File: src/rtl/whack_round_ctrl.sv
// whack_round_ctrl - round sequencer for the LED whack game.
//
// Starts a fixed-length round on a go press and strobes `change` so the
// datapath loads a new random LED. The strobe interval shortens as the score
// climbs through difficulty levels. At end of round it latches the session
// high score.
//
// Ports:
//   clk         system clock
//   rst         synchronous, active-low reset
//   go_btn      debounced start button (level, active high)
//   score[6:0]  current score from the LED/score datapath
//   start       high while a round is in progress
//   change      one-cycle strobe: datapath loads a new LED
//   time_left   remaining ticks in the round
//   level       difficulty level, saturates at 15
//   game_over   high in DONE
//   high_score  best score since reset
//   new_high    one-cycle pulse when high_score is updated
//
// Optional build macro WHACK_PAUSE_EN adds:
//   pause_btn   debounced pause button; a rising edge in PLAY toggles pause
//   paused      high while the round clock is frozen
//
// state | meaning
// IDLE  | after reset, waiting for the first go press
// PLAY  | round running: ticks, change strobes, level tracking
// DONE  | round over, high score sampled, waiting for go press

module whack_round_ctrl #(
  parameter int TICK_DIV    = 500000,
  parameter int ROUND_TICKS = 3000,
  parameter int CHG_INIT    = 100,
  parameter int CHG_STEP    = 10,
  parameter int CHG_MIN     = 30,
  parameter int LEVEL_PTS   = 8
) (
  input  logic        clk,
  input  logic        rst,
  input  logic        go_btn,
  input  logic [6:0]  score,
`ifdef WHACK_PAUSE_EN
  input  logic        pause_btn,
  output logic        paused,
`endif
  output logic        start,
  output logic        change,
  output logic [11:0] time_left,
  output logic [3:0]  level,
  output logic        game_over,
  output logic [6:0]  high_score,
  output logic        new_high
);

  localparam int TICK_W = $clog2(TICK_DIV);

  typedef enum logic [1:0] {IDLE, PLAY, DONE} state_t;

  state_t            state, state_nxt;
  logic              go_q, go_armed, go_press, enter_play;
  logic [TICK_W-1:0] tick_cnt;
  logic [11:0]       chg_cnt, interval;
  logic [7:0]        next_thresh;
  logic [1:0]        first_dly;
  logic              done_first;
  logic              frozen, run, tick, round_end, chg_due;
  int                iv_raw;

  // go_armed stays low until go_btn has been seen low after reset, so a
  // button held through reset cannot start a round on its own.
  assign go_press   = go_btn && !go_q && go_armed;
  assign enter_play = go_press && (state != PLAY);
  assign run        = (state == PLAY) && !frozen;
  assign tick       = run && (tick_cnt == TICK_W'(TICK_DIV - 1));
  assign round_end  = tick && (time_left == 12'd1);
  assign chg_due    = tick && (chg_cnt == 12'd1);

  always_comb begin
    iv_raw   = CHG_INIT - int'(level) * CHG_STEP;
    interval = 12'(CHG_MIN);
    if (iv_raw > CHG_MIN) interval = 12'(iv_raw);
  end

  // State register
  always_ff @(posedge clk) begin
    if (!rst) state <= IDLE;
    else      state <= state_nxt;
  end

  // Next-state logic
  always_comb begin
    state_nxt = state;
    case (state)
      IDLE:    if (go_press)  state_nxt = PLAY;
      PLAY:    if (round_end) state_nxt = DONE;
      DONE:    if (go_press)  state_nxt = PLAY;
      default:                state_nxt = IDLE;
    endcase
  end

  // Output decode
  always_comb begin
    start     = (state == PLAY);
    game_over = (state == DONE);
  end

  always_ff @(posedge clk) begin
    if (!rst) begin
      go_q        <= 1'b0;
      go_armed    <= 1'b0;
      tick_cnt    <= '0;
      chg_cnt     <= '0;
      time_left   <= '0;
      level       <= '0;
      next_thresh <= '0;
      first_dly   <= '0;
      done_first  <= 1'b0;
      change      <= 1'b0;
      new_high    <= 1'b0;
      high_score  <= '0;
    end else begin
      go_q     <= go_btn;
      go_armed <= go_armed || !go_btn;
      change   <= 1'b0;
      new_high <= 1'b0;

      // Score is sampled one cycle after start falls so a final hit counts.
      if (state == DONE && done_first) begin
        done_first <= 1'b0;
        if (score > high_score) begin
          high_score <= score;
          new_high   <= 1'b1;
        end
      end

      if (enter_play) begin
        time_left   <= 12'(ROUND_TICKS);
        level       <= '0;
        next_thresh <= 8'(LEVEL_PTS);
        tick_cnt    <= '0;
        chg_cnt     <= 12'(CHG_INIT);
        first_dly   <= 2'b01;
        done_first  <= 1'b0;
      end else if (state == PLAY) begin
        if ({1'b0, score} >= next_thresh && level != 4'd15) begin
          level       <= level + 4'd1;
          next_thresh <= next_thresh + 8'(LEVEL_PTS);
        end
        if (run) begin
          // Delayed first strobe lands 2 cycles after start rises.
          first_dly <= {first_dly[0], 1'b0};
          change    <= (first_dly[1] || chg_due) && !round_end;
          if (tick) begin
            tick_cnt  <= '0;
            time_left <= time_left - 12'd1;
            if (round_end)    done_first <= 1'b1;
            if (chg_due)      chg_cnt    <= interval;
            else              chg_cnt    <= chg_cnt - 12'd1;
          end else begin
            tick_cnt <= tick_cnt + TICK_W'(1);
          end
        end
      end
    end
  end

`ifdef WHACK_PAUSE_EN
  logic pause_q, paused_r;

  always_ff @(posedge clk) begin
    if (!rst) begin
      pause_q  <= 1'b0;
      paused_r <= 1'b0;
    end else begin
      pause_q <= pause_btn;
      if (state_nxt != PLAY)
        paused_r <= 1'b0;
      else if (state == PLAY && pause_btn && !pause_q)
        paused_r <= !paused_r;
    end
  end

  assign paused = paused_r;
  assign frozen = paused_r;
`else
  assign frozen = 1'b0;
`endif

endmodule

File: config.mk
export PLATFORM = asap7
export DESIGN_NAME = whack_round_ctrl
export DESIGN_NICKNAME = d
export VERILOG_FILES = /design/src/rtl/whack_round_ctrl.sv
export SDC_FILE = /design/constraint.sdc
export NUM_CORES = 1
export LEC_CHECK = 0
export ABC_CLOCK_PERIOD_IN_PS = 340
export BUFFER_PORTS_ARGS = -buffer_cell BUFx2_ASAP7_75t_R
export CAP_MARGIN = 20
export CORE_MARGIN = 0.5
export CORE_UTILIZATION = 50
export CORNER = TC
export CTS_CLUSTER_SIZE = 10
export DETAILED_ROUTE_END_ITERATION = 10
export HOLD_SLACK_MARGIN = 8.0
export PLACE_DENSITY_LB_ADDON = 0.2
export SETUP_SLACK_MARGIN = 10.0
export SLEW_MARGIN = 25
export SYNTH_ARGS = -nofsm -noshare
export SYNTH_HDL_FRONTEND = slang
export SYNTH_SLANG_ARGS = --single-unit
File: constraint.sdc
# times in ps, capacitances in fF
create_clock -name clk -period 340 [get_ports clk]
set_input_delay 34 -clock clk [delete_from_list [all_inputs] [get_ports clk]]
set_output_delay 34 -clock clk [all_outputs]
set_load 0.5 [all_outputs]
## Word-level counts from Yosys, hierarchy flattened

Cells that the tools add are included.

- Bits in registers: 71
- Output and inout port bits: 27
- Input bits: 10

- Bitwise logic cells: 2
- $lt $le $gt $ge: 3
- Add/sub/neg operators: 6
- Reductions and logical operators: 27
- Equal/unequal tests: 9
- Multiply operators: 1
- Muxes and demuxes: 22

Operator list:

| cell | number |
|---|---|
| two-way mux 12 bit | 6 |
| == test 12 x 1 -> 1 bit, second input constant | 2 |
| subtractor 12 x 1 -> 12 bit, second input constant | 2 |
| adder 19 x 1 -> 19 bit, second input constant | 1 |
| == test 19 bit, second input constant | 1 |
| two-way mux 19 bit | 1 |
| two-way mux 7 bit | 2 |
| two-way mux 4 bit | 3 |
| AND reduction 2 bit | 6 |
| > comparator 9 x 6 -> 1 bit, second input constant | 1 |
| logical AND 1 bit | 9 |
| subtractor 7 x 8 -> 9 bit, first input constant | 1 |
| adder 8 x 4 -> 8 bit, second input constant | 1 |
| >= comparator 7 x 8 -> 1 bit | 1 |
| > comparator 7 bit | 1 |
| multiplier 4 x 3 -> 7 bit, second input constant | 1 |
| two-way mux 1 bit | 7 |
| inequality test 2 x 1 -> 1 bit, second input constant | 3 |
| nonzero test 2 bit | 3 |
| adder 4 x 1 -> 4 bit, second input constant | 1 |
| two-way mux 2 bit | 2 |
| inequality test 4 bit, second input constant | 1 |
| case mux 2 bit (2 select lines) | 1 |
| OR reduction 2 bit | 2 |
| other kinds (7) | 11 |

## Longest topological paths before layout

Gate-level depths: netlist of the first run.

- Word-level depth: 8
- Depth in mapped cells: 9
- Mapped depth without buffers: 6

## Worst setup path after synthesis of the first run

Ideal clock, no wire load.

- Path type: flip-flop to flip-flop
- Start point: register tick_cnt[5]
- End point: register tick_cnt[13]
- Clock period less this slack: 298.4 ps
- Data arrival time: 278.2 ps
- Setup slack: 41.6 ps
- Required time: 319.8 ps
- Stages on the path, launching flop included: 7
- Path buffers: 0
- Cell sequence: DFFHQNx1 -> OR5x1 -> OR4x2 -> OR4x1 -> OR2x2 -> NAND2x1 -> AND3x2

- Longest elaborated chain between the ends: 3
- Elaborated cells between the ends (all ways): 4

RTL lines:

| element | RTL line | source |
|---|---|---|
| start, declared | 61 | `logic [TICK_W-1:0] tick_cnt;` |
| start signal, assigned | 160 | `tick_cnt <= tick_cnt + TICK_W'(1);` |
| parallel branches: the longest is 2 deep, another holds adder 19 x 1 -> 19 bit | n/a |  |
| two-way mux 19 bit (*) | 153 | `if (tick) begin` |

Mark *: on every way between the ends.
A chain may end at the register's enable or synchronous reset.

## Worst setup path in the final report of the first run

- Start point: register tick_cnt[6]
- End point: register time_left[11]

- Longest elaborated chain between the ends: 4

RTL lines:

| element | RTL line | source |
|---|---|---|
| == test 19 bit | 74 | `assign tick = run && (tick_cnt == TICK_W'(TICK_DIV - 1));` |
| logical AND 1 bit | 74 |  |
| nonzero test 2 bit (no source line) | n/a |  |
| AND reduction 2 bit (no source line) | n/a |  |
| end signal, assigned | 137 | `time_left <= 12'(ROUND_TICKS);` |
| end signal, assigned | 155 | `time_left <= time_left - 12'd1;` |
| end, declared | 48 | `output logic [11:0] time_left,` |

Every way passes these cells.

==> results of run 1 <==
==> routing by layer <==
metal	vias up	global-route usage, %
M7	-	0
M4	27	2.09
M2	1896	20.2
M6	0	0
M3	143	16.9
M1	1437	-
M5	0	2.57
==> kinds of logic after synthesis <==
group,Yosys count
AO/OA/AOI/OAI,67
adder cells (fa/ha/maj),3
XOR/XNOR,34
AND/OR/NAND/NOR,154
flip-flops,68
buffers and inverters,71
==> worst max-delay path, cell delays in order, from the launching register on <==
cell	delay, ps
DFFHQNx1_ASAP7_75t_R	74
AND4x1_ASAP7_75t_R	36
AND4x1_ASAP7_75t_R	40
AND4x2_ASAP7_75t_R	57
AND5x1_ASAP7_75t_R	48
XNOR2x2_ASAP7_75t_R	36
OA21x2_ASAP7_75t_R	23
==> synth_stat cells (12+ instances only) <==
cell and instances:
NAND2x1_ASAP7_75t_R 27, DFFHQNx1_ASAP7_75t_R 68, AND3x1_ASAP7_75t_R 36, OR3x1_ASAP7_75t_R 15, XNOR2x2_ASAP7_75t_R 19, OA21x2_ASAP7_75t_R 19, XOR2x2_ASAP7_75t_R 12, OA211x2_ASAP7_75t_R 16
AND2x2_ASAP7_75t_R 27, INVx1_ASAP7_75t_R 51, AND4x1_ASAP7_75t_R 15, BUFx2_ASAP7_75t_R 13, AO21x1_ASAP7_75t_R 13
==> state kept, by name, indices dropped and copies added, names as in the netlist, 2 cells and up <==
name	flops
tick_cnt	19
first_dly	2
chg_cnt	12
time_left	12
level	4
high_score	7
next_thresh	5
state	2
==> power by group through the flow <==
stage / Combinational (mW) / Clock [mW] / Sequential, mW
detailed placement: 0.0402 / 0 / 0.255
finish: 0.0423 / 0.199 / 0.245
global route: 0.0445 / 0.209 / 0.245
floorplan: 0.0332 / 0 / 0.254
global placement: 0.0401 / 0 / 0.255
CTS: 0.0426 / 0.202 / 0.245
==> metrics by stage <==
| stage | worst slack, ps | hold WS (ps) | instances | utilization [%] | total power, mW |
|---|---|---|---|---|---|
| finish | 20.6 | 16.4 | 524 | 58.1 | 0.486 |
| CTS | 10.7 | 14.4 | 523 | 58.0 | 0.489 |
| detailed placement | 20.1 | 51.0 | 496 | 55.1 | 0.296 |
| floorplan | 41.6 | 31.0 | 397 | - | 0.287 |
| global placement | 23.6 | 50.6 | 496 | 55.1 | 0.296 |
| global route | 17.1 | 11.2 | 524 | 58.1 | 0.498 |
==> layout by cell type, fill, tap and decap left out, types with 12 or more instances in the layout <==
master                Yosys  layout
OA21x2_ASAP7_75t_R       19      19
AND3x1_ASAP7_75t_R       36      36
AND2x2_ASAP7_75t_R       27      27
INVx1_ASAP7_75t_R        51      51
DFFHQNx1_ASAP7_75t_R     68      68
XOR2x2_ASAP7_75t_R       12      12
AO21x1_ASAP7_75t_R       13      13
OR3x1_ASAP7_75t_R        15      15
BUFx2_ASAP7_75t_R        13      57
XNOR2x2_ASAP7_75t_R      19      19
NAND2x1_ASAP7_75t_R      27      27
AND4x1_ASAP7_75t_R       15      16
OA211x2_ASAP7_75t_R      16      16
==> area by class of cell <==
class	count	area [um^2]
Clock inverter	2	0.204
Tap cell	74	2.16
Clock buffer	14	1.92
Inverter	52	2.30
Fill cell	561	42.1
Timing Repair Buffer	55	4.24
Multi-Input combinational cell	259	27.6
Sequential cell	68	19.8
==> worst max-delay path by stage <==
| stage | from | to | slack [ps] |
|---|---|---|---|
| after floorplan | tick_cnt[5] | tick_cnt[13] | 42 |
| after global placement | tick_cnt[6] | time_left[11] | 24 |
| after detailed placement | tick_cnt[6] | time_left[11] | 20 |
| after CTS | tick_cnt[6] | time_left[11] | 11 |
| after global routing | tick_cnt[6] | time_left[11] | 17 |
| final | tick_cnt[6] | time_left[11] | 21 |
==> timing repair <==
item                                   CTS  global route
setup endpoints to repair                0             4
hold buffers                            11             0
gates resized for setup                  0             0
endpoints found under the hold margin   10             0
==> metrics list, run 1 <==
* Min-Delay Endpoint: high_score[2]
- Share of the synthesized netlist area taken by xor and xnor gates: 10.7%
- Number of input and output port buffers inserted: 36
- The clock arrives with 7.11 ps of skew.
* Average vias per placed instance: 6.69
* Horiz. Die Dim: 11.1 um
* Post-synth top area share: 38.7%
- Number of global-route vias before repair: 3297
- Fraction of final layout cells with drive strength greater than 1: 39.8%
- Critical Path Source Type: flip-flop
- M2 routed wirelength after detailed routing: 377 um
- For the worst flop-to-flop path, the logic depth is 6.
- The first global-routing pass estimated 1.40 mm of wire.
* Sum of net half-perimeters after detailed placement: 586 um
- Dividing the detail-routed wire length by the instance count gives 1.62 um.
- The final layout contains 455 nets.
* Part of the power in registers: 50.3%
- Sum of overflow across all layers after global routing: 0
- Sequential fraction of the synthesis area: 38.7%
- In the synthesized netlist the async set-or-reset flop fraction comes to 0%.
- RSZ-0062 raised after global routing: no
- The synthesized netlist devotes 14.4% of its cell area to compound gates.
- The clock network is responsible for 41.0% of the overall power.
* Leakage power total: 58.0 nW
- Number of placement rows: 37
* Length of the first detailed-routing pass in iterations: 2
- Synth Cell Area: 51.3 um^2
- DRC violations left: 0
* Setup Fix Bufs, Post-CTS: 0
- Setup violators final: 0
* M4 wire len: 50 um
- Net switching is 23.7% of the power.
- For this run, the number of Yosys warnings is 1.
* Switching pwr: 115 uW
* Max_cap viols: 0
* Number of sinks handled by clock tree synthesis: 68
* Kind of capture point of the worst setup path: flip-flop
* Cell accounting for the most synthesized area: DFFHQNx1_ASAP7_75t_R
* Starting utilization of the core area: 51.1%
* Number of synthesized register bits: 68
- After Yosys synthesis, and, or, nand and nor cells account for 27.7% of the synthesized area.
- In this run the register-to-register setup slack is 21 ps.
- Post-synthesis to final-layout area growth: 13.6%
* Post-detailed-routing wire length: 851 um
- The die covers 124 um^2.
- Final hold vios: 0
- Clock latency on the worst-skew pair: 65 ps
- Power density relative to cell area: 8340 nW/um^2
- TritonCTS created 9 clock buffers.
- Pins Over Slew Limit: 0
* Height of the die: 11.1 um
- The highest metal layer carrying signal wires in the routed design is M5.
* Cell types occupying the most area after synthesis: DFFHQNx1_ASAP7_75t_R, AND3x1_ASAP7_75t_R, XNOR2x2_ASAP7_75t_R
- Synth Area per Inst: 0.129 um^2
- Per report_power, the combinational group accounts for 8.7% of the total.
- In this run the clock root is driven by a BUFx2_ASAP7_75t_R.
- CTS clk-pin slew, worst paths: 39 ps
- Part of the cycle the worst path needs: 94.0%
- Number of I/O pins: 37
- Data arrives at the worst endpoint at 381 ps.
- Worst rel slew slack: 70.4%
* Worst hold path type: primary input to flip-flop
- When the netlist entered floorplanning its net count stood at 407.
* Upper clock frequency limit: 3130 MHz
- Antenna Nets Post-Route: 0
- The core region is 100 um^2.
* Transition time at the pin with the least slew margin: 94.6 ps
* Beginning of the worst hold path: score[2]
- Top FF cell, synth: DFFHQNx1_ASAP7_75t_R
* Number of vias after detailed routing: 3503
- Status: completed
- Of the total synthesized cell area, the portion taken by full adders, half adders and majority gates is 0.767%.
* Cell area after layout: 58.3 um^2
* Maximum vdd ir drop: 2790 uV
- By startpoint and endpoint, the worst setup path is classified as flip-flop to flip-flop.
* Placer's final routability congestion estimate: 0.514
- The clock tree synthesis step divided the H-tree into 3 levels.
- Final worst path period need: 319 ps
- In this run the worst path has a maximum fanout of 11.
* Area after DPL: 55.2 um^2
- Maximum number of pins on one net before global-route repair: 28
- CTS Buffer Depth: 2
- Synthesized instance count: 397
- Distinct cells, synth: 36
- Total GRT Usage: 8.56%
* Sum Neg Setup Slack: 0 ps
- DRC violation total after the first TritonRoute iteration: 58
- Worst reg2reg endpoint: time_left[11]
- Largest family of logic cells by synthesized area: simple AND/OR/NAND/NOR gates
* Worst reg2reg startpoint: tick_cnt[6]
* Clock tree from TritonCTS: done
* CP required: 402 ps
* Total internal power: 371 uW
* Total inserted antenna cells: 0
* M3 WL: 404 um
- Counting instances, the worst hold path has a depth of 3.
No activity file was read; power rests on OpenSTA's default activity.
==> run 2, diff against run 1 <==
--- a/config.mk
+++ b/config.mk
@@ -14,7 +14,7 @@
 export CTS_CLUSTER_SIZE = 10
 export DETAILED_ROUTE_END_ITERATION = 10
 export HOLD_SLACK_MARGIN = 8.0
-export PLACE_DENSITY_LB_ADDON = 0.2
+export PLACE_DENSITY = 0.71
 export SETUP_SLACK_MARGIN = 10.0
 export SLEW_MARGIN = 25
 export SYNTH_ARGS = -nofsm -noshare
==> metrics list, run 2 (same netlist as run 1, synthesis figures left out) <==
- Sum of overflow across all layers after global routing: 0 (unchanged)
- Average vias per placed instance: 6.72 (+0.57%)
* Starting utilization of the core area: 51.1% (unchanged)
- The number of cells on the worst hold path came to 3 (unchanged).
* Reg2Reg Setup Slack: 18 ps (-2 ps)
- Part of the cycle the worst path needs: 94.6% (+0.61 points)
- In the layout the commonest cells are DFFHQNx1_ASAP7_75t_R, BUFx2_ASAP7_75t_R, INVx1_ASAP7_75t_R, AND3x1_ASAP7_75t_R.
* Post-synthesis to final-layout area growth: 14.2%
- Number of I/O pins: 37 (unchanged)
* Setup violators final: 0 (unchanged)
* Number of clock buffers inserted by TritonCTS: 9 (unchanged)
* CTS Buffer Depth: 2 (unchanged)
- Maximum vdd ir drop: 3750 uV (+34%)
* Min-Delay Endpoint: high_score[0]
* Crit Path Category: flip-flop to flip-flop
- The routed length on M3 was 412 um (+2.0%).
- The pin count of the biggest net entering global routing came to 24 (-14%).
- The vertical die dimension came to 11.1 um (unchanged).
* M2 routed wirelength after detailed routing: 372 um (-1.3%)
- Leakage power total: 58.6 nW (+0.99%)
* Upper clock frequency limit: 3110 MHz (-0.65%)
- Number of global-route vias before repair: 3319 (+0.67%)
- The least setup slack across all paths after layout was 18.5 ps (-2.08 ps).
- The footprint of the flip-flops and latches was 19.8 um^2 (unchanged).
- Total inserted antenna cells: 0 (unchanged)
- The number of core rows is 37 (unchanged).
- Number of vias after detailed routing: 3550 (+1.3%)
* DRC violation total after the first TritonRoute iteration: 47 (-19%)
- CTS clk-pin slew, worst paths: 37 ps (-3 ps)
- In this run the critical register-to-register path is launched from tick_cnt[7].
- Beginning of the worst hold path: score[0]
- Combined area of the multi-input logic cells: 27.6 um^2 (unchanged)
- The worst register-to-register path ends at tick_cnt[13].
* Worst rel slew slack: 60.4% (-10 points)
* Worst Skew: 6.91 ps (-0.202 ps)
- Final nets: 459 (+0.88%)
- Worst reg-to-reg path cell count: 7 (+1)
- Antenna Nets Post-Route: 0 (unchanged)
- Number of cells upsized or downsized after cts: 0 (unchanged)
- Placer's final routability congestion estimate: 0.516 (+0.47%)
- Startpoint of the most critical setup path: tick_cnt[7]
- The latest clock arrival within the worst-skew pair came to 66 ps (about the same).
- The level count of the clock H-tree was 3 (unchanged).
* Power density relative to cell area: 8400 nW/um^2 (+0.71%)
* Sum of net half-perimeters after detailed placement: 602 um (+2.7%)
- Ranked by flip-flop count, first place goes to tick_cnt.
- Final hold vios: 0 (unchanged)
- Largest regs: tick_cnt (19), chg_cnt (12), time_left (12)
* Clock tree from TritonCTS: done
- M4 wire len: 62 um (+24%)
- The min-delay analysis places its worst path in the category primary input to flip-flop.
- The max-cap check violation count came to 0 (unchanged).
* Critical Path Source Type: flip-flop
* Final worst path period need: 322 ps (+2.08 ps)
* Final Power: 492 uW (+1.2%)
- Routed wire length per instance: 1.64 um (+1.1%)
- Number of sinks handled by clock tree synthesis: 68 (unchanged)
- Length of the first detailed-routing pass in iterations: 3 (+1)
- Clock root buffer master: BUFx2_ASAP7_75t_R
- Number of filler cells placed in the layout: 539 (-3.9%)
- The worst setup timing slack at the placement stage came to 15.4 ps (-4.64 ps).
- The data arrival at the endpoint of the critical path was 375 ps (-6 ps).
* CP required: 393 ps (-8 ps)
- The setup TNS is 0 ps (unchanged).
- Pins Over Slew Limit: 0 (unchanged)
* DRC violations left: 0 (unchanged)
* Global-route wire length before repair: 1.43 mm (+1.9%)
- Post-detailed-routing wire length: 867 um (+1.9%)
- The fraction of final layout cells sized beyond drive strength 1 was 40.3% (+0.53 points).
* Kind of capture point of the worst setup path: flip-flop
- Critical path peak fanout: 7 (-4)
- The flip-flop count of the largest register, all copies and words added is 19 (unchanged).
- The library cell used most frequently in the layout, excluding fill and tap cells, is DFFHQNx1_ASAP7_75t_R.
- Floorplan core area: 100 um^2 (unchanged)
* Horiz. Die Dim: 11.1 um (unchanged)
- RSZ-0062 raised after global routing: no
- Number of input and output port buffers inserted: 36 (unchanged)
- Total GRT Usage: 8.83% (+0.26 points)
* Area of the die: 124 um^2 (unchanged)
- The transition time at the pin with the least slew margin is 127 ps (+32.2 ps).
- The flow ran to the end, and the final reports show no timing, DRC or antenna violations.
* Setup Fix Bufs, Post-CTS: 0 (unchanged)
-- run 2: critical path, cell delays in order (launching register included) --
cell and delay [ps]:
DFFHQNx1_ASAP7_75t_R 60, BUFx3_ASAP7_75t_R 24, OR5x1_ASAP7_75t_R 50, OR4x2_ASAP7_75t_R 60, OR4x1_ASAP7_75t_R 47, OR2x2_ASAP7_75t_R 28, NAND2x1_ASAP7_75t_R 11, AND3x2_ASAP7_75t_R 28
-- run 2: routing by layer --
layer  up-vias  global-route usage, %  share of wire (%)
M5           0                   2.74                2.3
M1        1450                      -                  -
M2        1910                   20.8                 43
M7           -                      0                  0
M6           0                      0                  0
M4          28                   2.32                7.2
M3         162                   17.2                 48
-- run 2: what timing repair did --
| action | 4_1_cts | 5_1_grt |
|---|---|---|
| hold buffers | 11 | 0 |
| endpoints found under the setup margin | 0 | 3 |
| endpoints found under the hold margin | 10 | 0 |
-- run 2: metrics by stage --
stage                     util, %  cell area [um^2]  hold slack, ps  std cells
after global routing         58.4              58.6            10.8        528
final                        58.4              58.6            16.8        528
after detailed placement     55.3              55.5            51.1        500
after floorplan                 -              51.3            31.0        397
after global placement       55.3              55.5            50.7        500
after CTS                    58.3              58.5            15.0        527
-- run 2: area by class of cell --
cell class,count,share of cell area (%)
tap,74,3.68
clock inverter,2,0.324
timing repair buffer,59,7.64
multi-input combinational,259,47.1
clock buffer,14,3.43
sequential,68,33.8
inverter,52,3.93
-- run 2: report_power, final --
part | switching, mW | internal [mW] | total (mW) | leakage (nW)
combinational | 0.0201 | 0.0223 | 0.0425 | 40.6
clock | 0.0897 | 0.115 | 0.205 | 2.96
sequential | 0.00459 | 0.240 | 0.245 | 15.0
-- run 2: worst max path at each step --
stage                    to  slack (ps)
2_1_floorplan  tick_cnt[13]          42
3_3_place_gp     chg_cnt[5]          18
3_5_place_dp     chg_cnt[5]          15
4_1_cts          chg_cnt[5]          10
5_1_grt        tick_cnt[13]          12
6_report       tick_cnt[13]          18
==> run 3, diff against run 2 <==
--- a/config.mk
+++ b/config.mk
@@ -6,13 +6,13 @@
 export NUM_CORES = 1
 export LEC_CHECK = 0
 export ABC_CLOCK_PERIOD_IN_PS = 340
-export BUFFER_PORTS_ARGS = -buffer_cell BUFx2_ASAP7_75t_R
 export CAP_MARGIN = 20
 export CORE_MARGIN = 0.5
-export CORE_UTILIZATION = 50
+export CORE_UTILIZATION = 53
 export CORNER = TC
 export CTS_CLUSTER_SIZE = 10
 export DETAILED_ROUTE_END_ITERATION = 10
+export DONT_BUFFER_PORTS = 1
 export HOLD_SLACK_MARGIN = 8.0
 export PLACE_DENSITY = 0.71
 export SETUP_SLACK_MARGIN = 10.0
==> metrics list, run 3 (same netlist as run 1, synthesis figures left out) <==
* Pins Over Slew Limit: 0 (unchanged)
- Total inserted antenna cells: 0 (unchanged)
* Number of input and output port buffers inserted: 0 (-100%)
- The startpoint identified for the worst hold timing path is score[4].
* Average vias per placed instance: 6.84 (+1.8%)
* DRC violation total after the first TritonRoute iteration: 81 (+72%)
* Count of placed standard cells in the final layout, fillers left out: 503 (-4.7%)
- Tracing the worst setup path back leads to its startpoint at tick_cnt[5].
- The startpoint identified for the worst register-to-register timing path is tick_cnt[5].
- The global-route congestion overflow total was 0 (unchanged).
- CP required: 394 ps (about the same)
- The count of boundary I/O pins was 37 (unchanged).
* Upper clock frequency limit: 3090 MHz (-0.61%)
* Number of filler cells placed in the layout: 494 (-8.3%)
- Combined area of the multi-input logic cells: 27.6 um^2 (about the same)
* Crit-path max cell delay: 62 ps (+2 ps)
* Clock tree from TritonCTS: done
- Largest regs: tick_cnt (19), chg_cnt (12), time_left (12)
- The global router's overall resource usage was 9.12% (+0.30 points).
- Area of the die: 117 um^2 (-5.2%)
* Clock latency on the worst-skew pair: 65 ps (about the same)
- The total of endpoints with negative setup slack in the final report is 0 (unchanged).
- CTS Buffer Depth: 2 (unchanged)
* Number of clock buffers inserted by TritonCTS: 9 (unchanged)
- The final estimated routing congestion in global placement came to 0.548 (+6.1%).
- Final worst path period need: 323 ps (+1.98 ps)
- The worst setup path is of the flip-flop to flip-flop kind.
- Clock root buffer master: BUFx2_ASAP7_75t_R
* Cell with the largest stage delay on the worst path: DFFHQNx1_ASAP7_75t_R
- CTS HTree Levels: 3 (unchanged)
* Global-route wire length before repair: 1.42 mm (-0.49%)
- The vertical die dimension is 10.8 um (-2.6%).
- The starting density of the core came to 54.0% (+2.9 points).
- Least setup slack across all paths after layout: 16.5 ps (-1.98 ps)
* Sum of net half-perimeters after detailed placement: 579 um (-3.8%)
- Length of the first detailed-routing pass in iterations: 3 (unchanged)
- The critical path goes through BUFx3 -> OR5x1 -> OR4x2 -> OR4x1 -> OR2x2 -> NAND2x1 -> AND3x2.
* Crit path arrival time: 377 ps (+2 ps)
* Most used cells in the layout excluding fill and tap cells: DFFHQNx1_ASAP7_75t_R, INVx1_ASAP7_75t_R, AND3x1_ASAP7_75t_R, BUFx2_ASAP7_75t_R
* Critical path peak fanout: 7 (unchanged)
* Fraction of final layout cells with drive strength greater than 1: 37.4% (-3.0 points)
- The number of buffers inserted by post-CTS setup repair is 0 (unchanged).
- Register cell area after layout: 19.8 um^2 (unchanged)
- Number of flip-flops under the largest register name: 19 (unchanged)
* Leakage power total: 55.2 nW (-5.8%)
* Number of global-route vias before repair: 3218 (-3.0%)
- Worst Skew: 5.77 ps (-1.14 ps)
- Antenna Nets Post-Route: 0 (unchanged)
- The area growth from synthesis to layout is 9.86%.
* Power density relative to cell area: 7890 nW/um^2 (-6.1%)
- Part of the cycle the worst path needs: 95.1% (+0.58 points)
- The final net count is 436 (-5.0%).
* CTS clk-pin slew, worst paths: 36 ps (about the same)
- The number of failing hold endpoints at the final stage was 0 (unchanged).
- The clock sink total was 68 (unchanged).
* Transition time at the pin with the least slew margin: 92.9 ps (-34.0 ps)
* Cell total after placement: 462 (-7.6%)
- The setup TNS came to 0 ps (unchanged).
* Number of placement rows: 36 (-2.7%)
* Placement-stage worst setup slack: 19.1 ps (+3.68 ps)
- Setup repair after global routing left no endpoint under its margin.
- Critical Path Source Type: flip-flop
- Most common library cell in the layout ignoring fill and taps: DFFHQNx1_ASAP7_75t_R
- The max-cap check violation count was 0 (unchanged).
* Largest register by flop count: tick_cnt
- Floorplan core area: 95.0 um^2 (-5.3%)
- Status: completed
* Maximum number of pins on one net before global-route repair: 27 (+13%)
- In this run the worst hold path is classified as primary input to flip-flop.
- Maximum vdd ir drop: 3770 uV (+0.72%)
- Kind of capture point of the worst setup path: flip-flop
- Routed wire length per instance: 1.71 um (+4.4%)
* Worst rel slew slack: 71.0% (+11 points)
- Post-detailed-routing wire length: 862 um (-0.58%)
* DRC violations left: 0 (unchanged)
- The via count was 3442 (-3.0%).
- Horiz. Die Dim: 10.8 um (-2.6%)
[run 3: metrics by stage]
| stage | hold WS, ps | area [um^2] | util [%] | power, mW |
|---|---|---|---|---|
| after floorplan | 31.0 | 51.3 | - | 0.287 |
| final | 13.9 | 56.4 | 59.3 | 0.444 |
| after global placement | 31.3 | 52.9 | 55.6 | 0.289 |
| after detailed placement | 31.5 | 52.9 | 55.6 | 0.290 |
| after global routing | 7.85 | 56.4 | 59.3 | 0.457 |
| after CTS | 8.74 | 55.9 | 58.8 | 0.445 |
[run 3: worst paths after layout]
check                                      end  cells past startpoint  slack, ps
worst max register to register    tick_cnt[13]                      7         17
worst min register to register  next_thresh[7]                      1         49
worst max-delay path              tick_cnt[13]                      7         17
worst min-delay path             high_score[4]                      3         14
[run 3: worst max-delay path, delay by kind of cell, from the launching register on]
| kind | cells | cell delay (ps) |
|---|---|---|
| DFF | 1 | 62 |
| buffers and inverters | 1 | 27 |
| and+or+nand+nor | 6 | 221 |
[run 3: report_power, final]
part | leakage (nW) | switching [mW] | total, mW | internal [mW]
logic | 38.3 | 0.0183 | 0.0390 | 0.0206
registers | 15.0 | 0.00460 | 0.245 | 0.240
clock network | 1.94 | 0.0909 | 0.161 | 0.0698
total | 55.2 | 0.114 | 0.444 | 0.331
[run 3: layout make-up]
cell class	instances	share of cell area, %
repair buffers	36	5.07
flip-flops and latches	68	35.2
inverters	52	4.09
clock buffers	12	2.28
multi-input cells	259	49.0
clock inverters	4	0.621
well taps	72	3.73
[run 3: what timing repair did]
item / in CTS / in global routing
endpoints found under the hold margin: 25 / 5
endpoints found under the setup margin: 0 / 6
hold buffers: 19 / 5
resized for setup: 0 / 1
[run 3: layer usage]
| layer | vias to the layer above | routed length [um] | track usage (%) | share of wire (%) |
|---|---|---|---|---|
| M7 | - | 0 | 0 | 0 |
| M6 | 0 | 0 | 0 | 0 |
| M5 | 0 | 29 | 4.02 | 3.4 |
| M4 | 34 | 64 | 2.51 | 7.4 |
| M3 | 159 | 404 | 17.2 | 47 |
| M2 | 1850 | 363 | 21.2 | 42 |
| M1 | 1399 | - | - | - |
